[src/rtl/npu_ofmap_drain_pkg.sv]
// Shared parameters and state encoding for the NPU output-feature-map drain.
package npu_ofmap_drain_pkg;

  localparam int unsigned W         = 8;
  localparam int unsigned N         = 2;
  localparam int unsigned BG        = 6;
  localparam int unsigned ACC_W     = 16;
  localparam int unsigned NB_TILE   = 4;
  localparam int unsigned NB_TILEC  = 16;
  localparam int unsigned CLOG2T    = $clog2(NB_TILE);
  localparam int unsigned CLOG2C    = $clog2(NB_TILEC);
  localparam int unsigned ADDR_W    = $clog2(NB_TILE * NB_TILE * NB_TILEC);

  localparam int unsigned CT_W      = CLOG2T + 1;
  localparam int unsigned CC_W      = CLOG2C + 1;
  localparam int unsigned ROW_W     = W * N;
  localparam int unsigned TILE_W    = W * W * N;
  localparam int unsigned ROW_CNT_W = $clog2(W);
  localparam int unsigned QMAX      = (1 << N) - 1;

  typedef enum logic [1:0] {IDLE, COLLECT, EMIT, DONE} state_t;

endpackage

[src/rtl/npu_requant.sv]
// One-lane requantizer: ReLU, arithmetic shift by BG, saturate to N-bit unsigned.
module npu_requant
  import npu_ofmap_drain_pkg::*;
(
  input  logic [ACC_W-1:0] acc,
  output logic [N-1:0]     q_c
);

  localparam int unsigned SH_W = ACC_W - BG;

  logic [SH_W-1:0] sh;

  // Shift is only used for strictly positive inputs, so a plain slice is exact.
  assign sh = acc[ACC_W-1:BG];

  always_comb begin
    q_c = '0;
    if (!acc[ACC_W-1] && (acc != '0)) begin
      if (sh > SH_W'(QMAX)) q_c = N'(QMAX);
      else                  q_c = sh[N-1:0];
    end
  end

endmodule

[src/rtl/npu_ofmap_drain.sv]
// Drains PE-array result rows, requantizes and packs each WxW tile into one
// ofmap word written at a tile-linear address.
module npu_ofmap_drain
  import npu_ofmap_drain_pkg::*;
(
  input  logic              clk,
  input  logic              rst,
  input  logic              start,
  input  logic [CT_W-1:0]   cfg_tile,
  input  logic [CC_W-1:0]   cfg_tilec,
  input  logic              in_valid,
  output logic              in_ready,
  input  logic [W*ACC_W-1:0] in_row,
  output logic              wr_valid,
  input  logic              wr_ready,
  output logic [ADDR_W-1:0] wr_addr,
  output logic [TILE_W-1:0] wr_data,
  output logic              busy,
  output logic              done
);

  state_t                 state;
  logic [CT_W-1:0]        cfg_tile_q;
  logic [CC_W-1:0]        cfg_tilec_q;
  logic [ROW_CNT_W-1:0]   row_cnt;
  logic [CLOG2T-1:0]      tx;
  logic [CLOG2T-1:0]      ty;
  logic [CLOG2C-1:0]      tc;

  logic [ROW_W-1:0]       row_q_c;
  logic [ADDR_W-1:0]      addr_c;
  logic                   row_acc_c;
  logic                   row_last_c;
  logic                   tx_last_c;
  logic                   ty_last_c;
  logic                   tc_last_c;

  for (genvar j = 0; j < W; j++) begin : g_lane
    npu_requant u_requant (
      .acc (in_row[j*ACC_W +: ACC_W]),
      .q_c (row_q_c[j*N +: N])
    );
  end

  assign addr_c     = (ADDR_W'(tc) * ADDR_W'(cfg_tile_q) + ADDR_W'(ty)) * ADDR_W'(cfg_tile_q)
                      + ADDR_W'(tx);
  assign row_acc_c  = in_valid & in_ready;
  assign row_last_c = (row_cnt == ROW_CNT_W'(W - 1));
  assign tx_last_c  = (CT_W'(tx) == cfg_tile_q - CT_W'(1));
  assign ty_last_c  = (CT_W'(ty) == cfg_tile_q - CT_W'(1));
  assign tc_last_c  = (CC_W'(tc) == cfg_tilec_q - CC_W'(1));

  always_ff @(posedge clk or posedge rst) begin
    if (rst) begin
      state       <= IDLE;
      cfg_tile_q  <= '0;
      cfg_tilec_q <= '0;
      row_cnt     <= '0;
      tx          <= '0;
      ty          <= '0;
      tc          <= '0;
      in_ready    <= 1'b0;
      wr_valid    <= 1'b0;
      wr_addr     <= '0;
      wr_data     <= '0;
      busy        <= 1'b0;
      done        <= 1'b0;
    end else begin
      case (state)
        IDLE: begin
          if (start) begin
            cfg_tile_q  <= cfg_tile;
            cfg_tilec_q <= cfg_tilec;
            row_cnt     <= '0;
            tx          <= '0;
            ty          <= '0;
            tc          <= '0;
            in_ready    <= 1'b1;
            busy        <= 1'b1;
            state       <= COLLECT;
          end
        end

        COLLECT: begin
          if (row_acc_c) begin
            // wr_data doubles as the packing register; it is only valid in EMIT.
            for (int unsigned r = 0; r < W; r++) begin
              if (row_cnt == ROW_CNT_W'(r)) wr_data[r*ROW_W +: ROW_W] <= row_q_c;
            end
            if (row_last_c) begin
              row_cnt  <= '0;
              in_ready <= 1'b0;
              wr_valid <= 1'b1;
              wr_addr  <= addr_c;
              state    <= EMIT;
            end else begin
              row_cnt <= row_cnt + ROW_CNT_W'(1);
            end
          end
        end

        EMIT: begin
          if (wr_ready) begin
            wr_valid <= 1'b0;
            if (tx_last_c && ty_last_c && tc_last_c) begin
              done  <= 1'b1;
              state <= DONE;
            end else begin
              if (tx_last_c) begin
                tx <= '0;
                if (ty_last_c) begin
                  ty <= '0;
                  tc <= tc + CLOG2C'(1);
                end else begin
                  ty <= ty + CLOG2T'(1);
                end
              end else begin
                tx <= tx + CLOG2T'(1);
              end
              in_ready <= 1'b1;
              state    <= COLLECT;
            end
          end
        end

        DONE: begin
          done  <= 1'b0;
          busy  <= 1'b0;
          state <= IDLE;
        end

        default: state <= IDLE;
      endcase
    end
  end

endmodule

[config.mk]
export PLATFORM = asap7
export DESIGN_NAME = npu_ofmap_drain
export DESIGN_NICKNAME = d
export VERILOG_FILES = /design/src/rtl/npu_ofmap_drain_pkg.sv /design/src/rtl/npu_requant.sv /design/src/rtl/npu_ofmap_drain.sv
export SDC_FILE = /design/constraint.sdc
export NUM_CORES = 1
export LEC_CHECK = 0
export BUFFER_PORTS_ARGS = -buffer_cell BUFx2_ASAP7_75t_R
export CORE_MARGIN = 0.5
export CORE_UTILIZATION = 39
export CORNER = BC
export DETAILED_ROUTE_END_ITERATION = 12
export GPL_ROUTABILITY_DRIVEN = 0
export REMOVE_ABC_BUFFERS = 1
export SLEW_MARGIN = 20
export SYNTH_ARGS = -nofsm -noshare
export SYNTH_HDL_FRONTEND = slang
export SYNTH_SLANG_ARGS = --single-unit
[constraint.sdc]
# times in ps, capacitances in fF
create_clock -name clk -period 1130 [get_ports clk]
set_input_delay 169.5 -clock clk [delete_from_list [all_inputs] [get_ports clk]]
set_output_delay 169.5 -clock clk [all_outputs]
set_load 3 [all_outputs]
==> results of run 1 <==
-- stage by stage --
stage	instance area [µm²]	power [µW]	worst slack, ps
after floorplan	132.4	903.9	600.5
after global placement	153.4	1060	559.3
after detailed placement	153.4	1064	553.1
after CTS	158.6	1267	550.1
after global routing	158.6	1304	528.1
final	158.6	1260	549.6
-- synthesized netlist by cell type, types with 8 or more instances --
| cell | instances | share of area, % |
|---|---|---|
| OR2x2_ASAP7_75t_R | 23 | 1.6 |
| XNOR2x2_ASAP7_75t_R | 21 | 2.6 |
| AND3x1_ASAP7_75t_R | 18 | 1.2 |
| OA211x2_ASAP7_75t_R | 8 | 0.72 |
| BUFx2_ASAP7_75t_R | 41 | 2.3 |
| AO21x1_ASAP7_75t_R | 150 | 10 |
| OR3x1_ASAP7_75t_R | 19 | 1.3 |
| OR4x1_ASAP7_75t_R | 24 | 1.9 |
| OA21x2_ASAP7_75t_R | 42 | 3.3 |
| NOR2x1_ASAP7_75t_R | 139 | 9.4 |
| NAND2x1_ASAP7_75t_R | 22 | 1.5 |
| DFFASRHQNx1_ASAP7_75t_R | 161 | 47 |
| AND2x2_ASAP7_75t_R | 32 | 2.2 |
| INVx1_ASAP7_75t_R | 177 | 6.0 |
-- flip-flops by register name (all words and copies together) (netlist names) --
register	count
cfg_tile_q	3
cfg_tilec_q	5
tc	4
wr_data	128
done	1
in_ready	1
busy	1
row_cnt	3
wr_valid	1
wr_addr	8
tx	2
ty	2
state	2
-- logic make-up after synthesis --
| logic type | synth area share [%] |
|---|---|
| xor gates and xnor gates | 3.892 |
| and+or+nand+nor | 20.36 |
| adders and majority gates | 1.516 |
| buffers and inverters | 8.735 |
| other | 0.03394 |
| DFF | 47.36 |
| AOI/OAI and AO/OA | 18.10 |
-- routing by layer --
metal | vias up | share of wire, % | track usage (%)
M1 | 3587 | - | -
M2 | 5080 | 39 | 21.81
M3 | 503 | 49 | 18.84
M4 | 151 | 8.7 | 2.073
M5 | 0 | 3.4 | 2.334
M6 | 0 | 0 | 0
M7 | - | 0 | 0
-- worst min-delay path by stage --
stage	to	slack, ps	depth (start not counted)	startpoint
final	in_ready	39	1	in_ready
after global routing	in_ready	40	1	in_ready
after CTS	in_ready	39	1	in_ready
after detailed placement	in_ready	38	1	in_ready
after global placement	in_ready	38	1	in_ready
after floorplan	in_ready	37	1	in_ready
-- power by group through the flow --
stage          registers [µW]  clock network, µW  logic (µW)
2_1_floorplan             458                  0         446
3_3_place_gp              466                  0         594
3_5_place_dp              467                  0         597
4_1_cts                   462                205         600
5_1_grt                   469                211         624
6_report                  462                202         596
-- worst max-delay path, stage by stage, from the launching register on --
cell	delay (ps)
DFFASRHQNx1_ASAP7_75t_R	109
INVx1_ASAP7_75t_R	52
OA21x2_ASAP7_75t_R	25
AO32x1_ASAP7_75t_R	26
OA21x2_ASAP7_75t_R	22
NOR2x1_ASAP7_75t_R	21
NOR2x1_ASAP7_75t_R	17
FAx1_ASAP7_75t_R	59
INVx1_ASAP7_75t_R	25
OR2x2_ASAP7_75t_R	20
AO221x1_ASAP7_75t_R	19
NAND2x1_ASAP7_75t_R	10
FAx1_ASAP7_75t_R	17
INVx1_ASAP7_75t_R	14
FAx1_ASAP7_75t_R	27
INVx1_ASAP7_75t_R	14
FAx1_ASAP7_75t_R	20
XNOR2x2_ASAP7_75t_R	29
XNOR2x2_ASAP7_75t_R	20
OA21x2_ASAP7_75t_R	14
-- final cells by class --
| type | instances | area (µm²) | area share [%] |
|---|---|---|---|
| Sequential cell | 161 | 61.03 | 38.47 |
| Multi-Input combinational cell | 568 | 56.53 | 35.63 |
| Timing Repair Buffer | 233 | 17.06 | 10.75 |
| Inverter | 178 | 7.829 | 4.936 |
| Tie cell | 161 | 7.042 | 4.439 |
| Clock buffer | 24 | 4.724 | 2.978 |
| Tap cell | 134 | 3.907 | 2.463 |
| Clock inverter | 6 | 0.5103 | 0.3217 |
==> metrics.txt, run 1 <==
number of instances in the placed design=between 1000 and 1500; Switch Pwr=481.8 µW; most common library cell in the layout ignoring fill and taps=BUFx2_ASAP7_75t_R; top library cells by usage in the layout, fill and taps aside=233 x BUFx2_ASAP7_75t_R, 176 x INVx1_ASAP7_75t_R, 161 x DFFASRHQNx1_ASAP7_75t_R, 161 x TIEHIx1_ASAP7_75t_R, 150 x AO21x1_ASAP7_75t_R; vertical die dimension=19.18 µm; length in cells of the worst reg-to-reg path=19; DRC violations left=0; count of input and output buffers=about 230; NumNets Final=around 1500; number of clock sinks=approximately 160; CTS hold repair buffers=0; internal cell power=between 700 and 800 µW; Max transition margin=around 14%; proportion of total power due to net switching=roughly two fifths; worst-margin pin slew=274.4 ps; fin cells=roughly 1500; Total Die Area=367.8 µm²; mean area per synthesized cell=0.1352 µm²; sequential fraction of design power=36.7%; post-synth cell types=38; end of the worst register-to-register path=wr_addr[6]; DP HPWL=around 1900 µm; worst r2r src=cfg_tile_q[1]; Req. time, crit path=~1200 ps; number of post-CTS setup repair buffers=0; all-layer global routing usage=under 10%; sum of routed wire length over all layers=between 2000 and 3000 µm; Skew-Pair Late Insertion Delay=between 60 and 70 ps; count of nets left with antenna violations after detail routing=0; number of global-route vias before repair=8699; Ports=around 280; number of diodes=0; clock-pin transition on the worst setup and hold timing paths=about 12 ps; portion of total power attributed to combinational logic=a little under half; first-pass GRT wire length=~4300 µm; arrival time reported for the critical path endpoint=roughly 630 ps; Register-to-Register Setup Slack=between 500 and 600 ps; worst-case hold slack=38.78 ps; static leakage power=about 0.078 µW; minimum period implied by the final worst setup slack=roughly 580 ps; total standard cell area after synthesis=128.9 µm²; Pre-antenna DRT Iters=3; Final setup viols=0; gr ovfl total=0; fraction of layout cells with a size suffix above 1=between 30% and 40%; category of the worst setup path launch point=register; maximum buffer depth of the clock tree=2; routed wirelength normalized by instance count=1.875 µm; CTS tree=done; async set-reset flop share out of synthesis=100.0%; setup total negative slack=0 ps; critical path launch point=cfg_tile_q[1]; PD cells=roughly 7900 mW/mm²; length of routed wiring on M2=~1100 µm; setup repair after global routing missed its margin=false; Critical Path End=wr_addr[6]; width of the chip=~19 µm; largest net degree at the start of global routing=130; register bit count reported by yosys=approximately 160; clock share of power=between 10% and 20%; Top FF cell, synth=DFFASRHQNx1_ASAP7_75t_R; via/cell ratio=approximately 6.4; sequential-to-total area share from yosys stat=47.36%; count of final max-slew check failures=0; clock root cell=BUFx4_ASAP7_75t_R; M3 Routed Length=between 1000 and 1500 µm; CTS H-tree depth=4; number of warning messages in the yosys log=1; total CTS buffers=17; area of the core=327.2 µm²; number of max-capacitance violations reported=0; largest fanout on the critical path=26; result of the run=finished, final reports clean; Worst Path Class, Setup=reg2reg; Period Utilization, post-route=51.36%; detailed router's first-iteration violation count=just over 200; area growth from synthesis to layout=23.10%; standard-cell rows=67; final core utilization=48.47%; setup clock skew after layout=approximately 4.0 ps; effective utilization at floorplan=39.38%; final hold violations=0; number of instances resized during post-cts repair=0; crit end category=register; Min-Delay Path Class=reg2reg; total via count after detailed routing=just over 9000; number of fillers in the final layout=roughly 1800; fmax=around 1.7 GHz; worst supply voltage drop on vdd=between 1500 and 2000 µV; M4 routed wirelength=roughly 240 µm; Post-Synthesis Cells=~950
(Power assumes the default switching activity.)
==> run 2: changes to the inputs <==
ABC_AREA = 1   (was unset)
clock period = 580 ps   (was 1130 ps; I/O delays follow)
==> metrics.txt, run 2 <==
category of the worst setup path launch point=register; via/cell ratio=6.237; ranking of synthesized cells by instance count=212 x INVx1_ASAP7_75t_R, 161 x DFFASRHQNx1_ASAP7_75t_R, 152 x NOR2x1_ASAP7_75t_R; static leakage power=0.08160 µW; register bit count reported by yosys=roughly 160; standard-cell rows=68; clock root cell=BUFx4_ASAP7_75t_R; first-pass GRT wire length=~4400 µm; all-layer global routing usage=8.996%; async set-reset flop share out of synthesis=100.0%; fraction of layout cells with a size suffix above 1=between 20% and 30%; result of the run=finished, final reports clean; post-synth cell types=37; number of instances resized during post-cts repair=0; number of diodes=0; Ports=281; Req. time, crit path=between 600 and 700 ps; M3 Routed Length=roughly 1400 µm; fmax=~2.0 GHz; minimum period implied by the final worst setup slack=around 490 ps; area fraction of the dominant cell type after synthesis=a little under half; setup total negative slack=0 ps; crit end category=register; DP HPWL=2079 µm; CTS tree=done; DRC violations left=0; Skew-Pair Late Insertion Delay=~64 ps; Final setup viols=0; worst r2r src=cfg_tile_q[2]; Min-Delay Path Class=in2reg; final hold violations=0; Most flops, register=wr_data; library cell with the largest summed area after synthesis=DFFASRHQNx1_ASAP7_75t_R; count of final max-slew check failures=0; Top FF cell, synth=DFFASRHQNx1_ASAP7_75t_R; Hold Crit Start=cfg_tilec[1]; number of instances on the worst hold path=2; largest fanout on the critical path=10; number of max-capacitance violations reported=0; CTS H-tree depth=4; Worst Path Class, Setup=reg2reg; NumNets Final=approximately 1500; largest net degree at the start of global routing=about 110; Pre-antenna DRT Iters=4; gr ovfl total=0; number of clock sinks=~160; Post-Synthesis Cells=1031; Area contributors post-synth=DFFASRHQNx1_ASAP7_75t_R 45%, NOR2x1_ASAP7_75t_R 9.9%, AO21x1_ASAP7_75t_R 8.4%, INVx1_ASAP7_75t_R 6.9%, NAND2x1_ASAP7_75t_R 5.4%; number of warning messages in the yosys log=1; number of global-route vias before repair=8796; flip-flop count of the largest register, all copies and words added=about 130; total via count after detailed routing=roughly 9600; most common library cell in the layout ignoring fill and taps=BUFx2_ASAP7_75t_R; maximum buffer depth of the clock tree=2; sequential-to-total area share from yosys stat=45.29%; arrival time reported for the critical path endpoint=roughly 540 ps; area growth from synthesis to layout=22.11%; count of nets left with antenna violations after detail routing=0; top library cells by usage in the layout, fill and taps aside=232 x BUFx2_ASAP7_75t_R, 211 x INVx1_ASAP7_75t_R, 161 x DFFASRHQNx1_ASAP7_75t_R, 161 x TIEHIx1_ASAP7_75t_R, 152 x NOR2x1_ASAP7_75t_R; end of the worst register-to-register path=wr_addr[6]; detailed router's first-iteration violation count=approximately 180; total standard cell area after synthesis=134.8 µm²; Period Utilization, post-route=85.02%; vertical die dimension=roughly 20 µm; PD cells=13980 mW/mm²; Endpoint, Worst Hold=cfg_tilec_q[1]; most common cell in the synthesized netlist=INVx1_ASAP7_75t_R; length of routed wiring on M2=roughly 1100 µm; routed wirelength normalized by instance count=roughly 1.8 µm; setup repair after global routing missed its margin=false; effective utilization at floorplan=between 30% and 40%; width of the chip=19.59 µm; clock-pin transition on the worst setup and hold timing paths=15 ps; mean area per synthesized cell=0.1307 µm²; sum of routed wire length over all layers=~2800 µm; Total Die Area=about 380 µm²; final core utilization=48.39%; length in cells of the worst reg-to-reg path=20; Register-to-Register Setup Slack=87 ps; count of input and output buffers=about 230; M4 routed wirelength=between 200 and 250 µm; worst supply voltage drop on vdd=roughly 3400 µV; Largest regs=wr_data x128, wr_addr x8, cfg_tilec_q x5; Max transition margin=28.29%; CTS hold repair buffers=0; setup clock skew after layout=approximately 4.4 ps; worst-margin pin slew=~230 ps; total CTS buffers=17; area of the core=340.1 µm²; number of post-CTS setup repair buffers=0
[run 2: cells by family (layout without fill, tap and decap cells)]
kind of cell	count (synthesis)	after routing	synth area share, %
adder cells (fa/ha/maj)	9	9	1.255
XOR/XNOR	44	44	5.247
AO/OA/AOI/OAI	241	241	17.51
buffers and inverters	266	483	9.975
flip-flops	161	161	45.29
AND/OR/NAND/NOR	309	309	20.70
other	1	161	0.03246
[run 2: area by class of cell]
| type | count | area, µm² |
|---|---|---|
| timing repair buffer | 236 | 17.32 |
| multi-input combinational | 603 | 60.24 |
| clock buffer | 19 | 3.776 |
| fill | 1900 | 175.5 |
| inverter | 215 | 9.521 |
| tap | 136 | 3.966 |
| sequential | 161 | 61.03 |
| tie | 161 | 7.042 |
| clock inverter | 13 | 1.662 |
[run 2: how the worst max path moves through the flow]
| stage | slack, ps | end | start |
|---|---|---|---|
| floorplan | 93 | wr_addr[5] | cfg_tile_q[1] |
| global placement | 94 | wr_addr[5] | cfg_tile_q[2] |
| detailed placement | 91 | wr_addr[6] | cfg_tile_q[2] |
| CTS | 85 | wr_addr[6] | cfg_tile_q[2] |
| global route | 66 | wr_addr[6] | cfg_tile_q[2] |
| finish | 87 | wr_addr[6] | cfg_tile_q[2] |
[run 2: per-stage QoR]
stage	instances	area [µm²]	worst slack, ps	power [µW]	hold slack [ps]
finish	1544	164.6	86.88	2301	34.20
global route	1544	164.6	66.13	2381	29.99
CTS	1544	164.6	85.01	2316	32.18
detailed placement	1512	159.1	91.04	1934	47.56
global placement	1512	159.1	94.49	1926	47.61
floorplan	1140	137.8	92.55	1640	45.84
[run 2: where the power goes]
group          total (µW)  switching (µW)  internal, µW
sequential            742            91.5           651
clock                 381             183           198
combinational        1180             643           535
total                2300             918          1380
[run 2: routing by layer]
metal  vias to the layer above  track usage (%)  part of all wire, %
M7                           -                0                    0
M5                           0            2.363                  3.7
M6                           0                0                    0
M2                        5284            21.11                   40
M4                         152            2.426                  8.2
M3                         494            18.21                   48
M1                        3700                -                    -
[run 2: worst max-delay path: stages, from the launching register on]
cell	delay, ps
DFFASRHQNx1_ASAP7_75t_R	79
NOR2x2_ASAP7_75t_R	24
XOR2x2_ASAP7_75t_R	39
NOR2x1_ASAP7_75t_R	18
OAI21x1_ASAP7_75t_R	18
NAND2x1_ASAP7_75t_R	12
XOR2x2_ASAP7_75t_R	28
AND2x2_ASAP7_75t_R	17
FAx1_ASAP7_75t_R	37
INVx1_ASAP7_75t_R	14
XOR2x2_ASAP7_75t_R	22
AO32x1_ASAP7_75t_R	26
FAx1_ASAP7_75t_R	17
INVx1_ASAP7_75t_R	14
FAx1_ASAP7_75t_R	26
INVx1_ASAP7_75t_R	14
FAx1_ASAP7_75t_R	25
INVx1_ASAP7_75t_R	11
NOR2x1_ASAP7_75t_R	10
OAI21x1_ASAP7_75t_R	9
NAND2x1_ASAP7_75t_R	9
==> run 3: changes to the inputs <==
CORE_UTILIZATION = 54   (was 39)
PLACE_DENSITY = 0.82   (was unset)
==> metrics.txt, run 3 (synthesis results as in run 2) <==
category of the worst setup path launch point=register; worst supply voltage drop on vdd=approximately 4900 µV; worst-margin pin slew=between 200 and 250 ps; Most flops, register=wr_data; top library cells by usage in the layout, fill and taps aside=232 x BUFx2_ASAP7_75t_R, 211 x INVx1_ASAP7_75t_R, 161 x DFFASRHQNx1_ASAP7_75t_R, 161 x TIEHIx1_ASAP7_75t_R, 152 x NOR2x1_ASAP7_75t_R; Worst Path Class, Setup=reg2reg; area of the core=between 200 and 250 µm²; number of diodes=0; setup clock skew after layout=5.476 ps; maximum buffer depth of the clock tree=2; Largest regs=wr_data x128, wr_addr x8, cfg_tilec_q x5; fmax=2.032 GHz; number of clock sinks=about 160; longest individual stage delay on the worst path=around 80 ps; setup repair after global routing missed its margin=false; number of post-CTS setup repair buffers=0; crit end category=register; gr ovfl total=0; count of nets left with antenna violations after detail routing=0; clock root cell=BUFx4_ASAP7_75t_R; number of global-route vias before repair=just over 9000; area growth from synthesis to layout=23.02%; DP HPWL=between 2000 and 2500 µm; first-pass GRT wire length=around 4300 µm; clock-pin transition on the worst setup and hold timing paths=roughly 14 ps; cell area after placement=158.5 µm²; via/cell ratio=~6.3; CTS tree=done; result of the run=finished, final reports clean; sum of routed wire length over all layers=between 2000 and 3000 µm; Period Utilization, post-route=a little over four fifths; detailed router's first-iteration violation count=approximately 120; count of input and output buffers=232; number of instances resized during post-cts repair=0; cell-by-cell listing of the critical path=NOR2x2, XOR2x2, NOR2x1, OAI21x1, NAND2x1, XOR2x2, AND2x2, FAx1, INVx1, XOR2x2, AO32x1, FAx1, INVx1, FAx1, INVx1, FAx1, INVx1, NOR2x1, OAI21x1, NAND2x1; number of max-capacitance violations reported=0; standard-cell rows=58; area of all sequential standard cells=61.03 µm²; total via count after detailed routing=just under 10000; Final setup viols=0; Total Die Area=~280 µm²; area occupied by multi-input gates=approximately 60 µm²; largest net degree at the start of global routing=approximately 100; Min-Delay Path Class=in2reg; count of final max-slew check failures=0; static leakage power=a little over 0.08 µW; Skew-Pair Late Insertion Delay=~64 ps; largest fanout on the critical path=10; arrival time reported for the critical path endpoint=around 540 ps; effective utilization at floorplan=a little over half; Req. time, crit path=roughly 630 ps; DRC violations left=0; Max transition margin=~28%; all-layer global routing usage=a little under an eighth; setup total negative slack=0 ps; width of the chip=~17 µm; PD cells=about 14000 mW/mm²; CTS H-tree depth=4; Pre-antenna DRT Iters=4; number of fillers in the final layout=approximately 1400; NumNets Final=approximately 1500; most common library cell in the layout ignoring fill and taps=BUFx2_ASAP7_75t_R; fraction of layout cells with a size suffix above 1=29.12%; vertical die dimension=about 17 µm; Ports=between 200 and 300; final core utilization=67.37%; minimum period implied by the final worst setup slack=492.1 ps; total CTS buffers=17; CTS hold repair buffers=0; flip-flop count of the largest register, all copies and words added=around 130; summed area of non-filler cells in the final layout=165.8 µm²; highest-delay cell along the critical path=DFFASRHQNx1_ASAP7_75t_R; final hold violations=0; routed wirelength normalized by instance count=between 1.5 and 2 µm
[run 3: cell count changes in the layout (fill, tap and decap cells not counted)]
cell / before / now
CKINVDCx6p67_ASAP7_75t_R: 1 / 6
CKINVDCx8_ASAP7_75t_R: 0 / 3
INVx3_ASAP7_75t_R: 5 / 2
INVx4_ASAP7_75t_R: 4 / 2
BUFx12_ASAP7_75t_R: 1 / 0
BUFx8_ASAP7_75t_R: 1 / 0
INVx5_ASAP7_75t_R: 5 / 4
[run 3: final cells by class]
class | count | share of cell area [%]
Inverter | 215 | 5.743
Sequential cell | 161 | 36.81
Multi-Input combinational cell | 603 | 36.34
Tie cell | 161 | 4.248
Tap cell | 116 | 2.040
Clock buffer | 17 | 2.031
Clock inverter | 15 | 2.339
Timing Repair Buffer | 236 | 10.45
[run 3: critical path, delay by kind of cell, from the launching register on]
family	cells	cell delay (ps)
adder cells (fa/ha/maj)	4	103
AND/OR/NAND/NOR	6	91
XOR/XNOR	3	89
flip-flops	1	80
AO/OA/AOI/OAI	3	55
buffers and inverters	4	53
[run 3: where the power goes]
group / internal, µW / switching, µW / total (µW)
logic: 535 / 642 / 1180
registers: 650 / 95.0 / 745
clock network: 189 / 203 / 392
[run 3: worst paths after layout]
check,from,end,depth (start not counted),slack [ps]
max,cfg_tile_q[2],wr_addr[6],20,88
min,cfg_tilec[2],cfg_tilec_q[2],2,34
max reg2reg,cfg_tile_q[2],wr_addr[6],20,88
min reg2reg,wr_data[93],wr_data[93],2,48
max in group asynchronous,rst,wr_data[105],3,375
min in group asynchronous,rst,cfg_tilec_q[3],2,46
[run 3: per-stage QoR]
| step | hold slack [ps] | total power (µW) | setup slack [ps] | std cells |
|---|---|---|---|---|
| 2_1_floorplan | 45.84 | 1640 | 92.55 | 1140 |
| 3_3_place_gp | 47.64 | 1912 | 97.80 | 1492 |
| 3_5_place_dp | 47.68 | 1929 | 93.75 | 1492 |
| 4_1_cts | 33.26 | 2319 | 90.01 | 1524 |
| 5_1_grt | 31.60 | 2388 | 69.45 | 1524 |
| 6_report | 34.25 | 2314 | 87.87 | 1524 |
[run 3: routing by layer]
metal  vias up  share of wire (%)  global-route usage [%]  routed length [µm]
M6           0                  0                       0                   0
M1        3700                  -                       -                   -
M3         611                 52                   25.25                1385
M2        5188                 34                   26.64                 896
M7           -                  0                       0                   0
M5           0                3.3                   2.360                  88
M4         155                 11                   2.617                 293
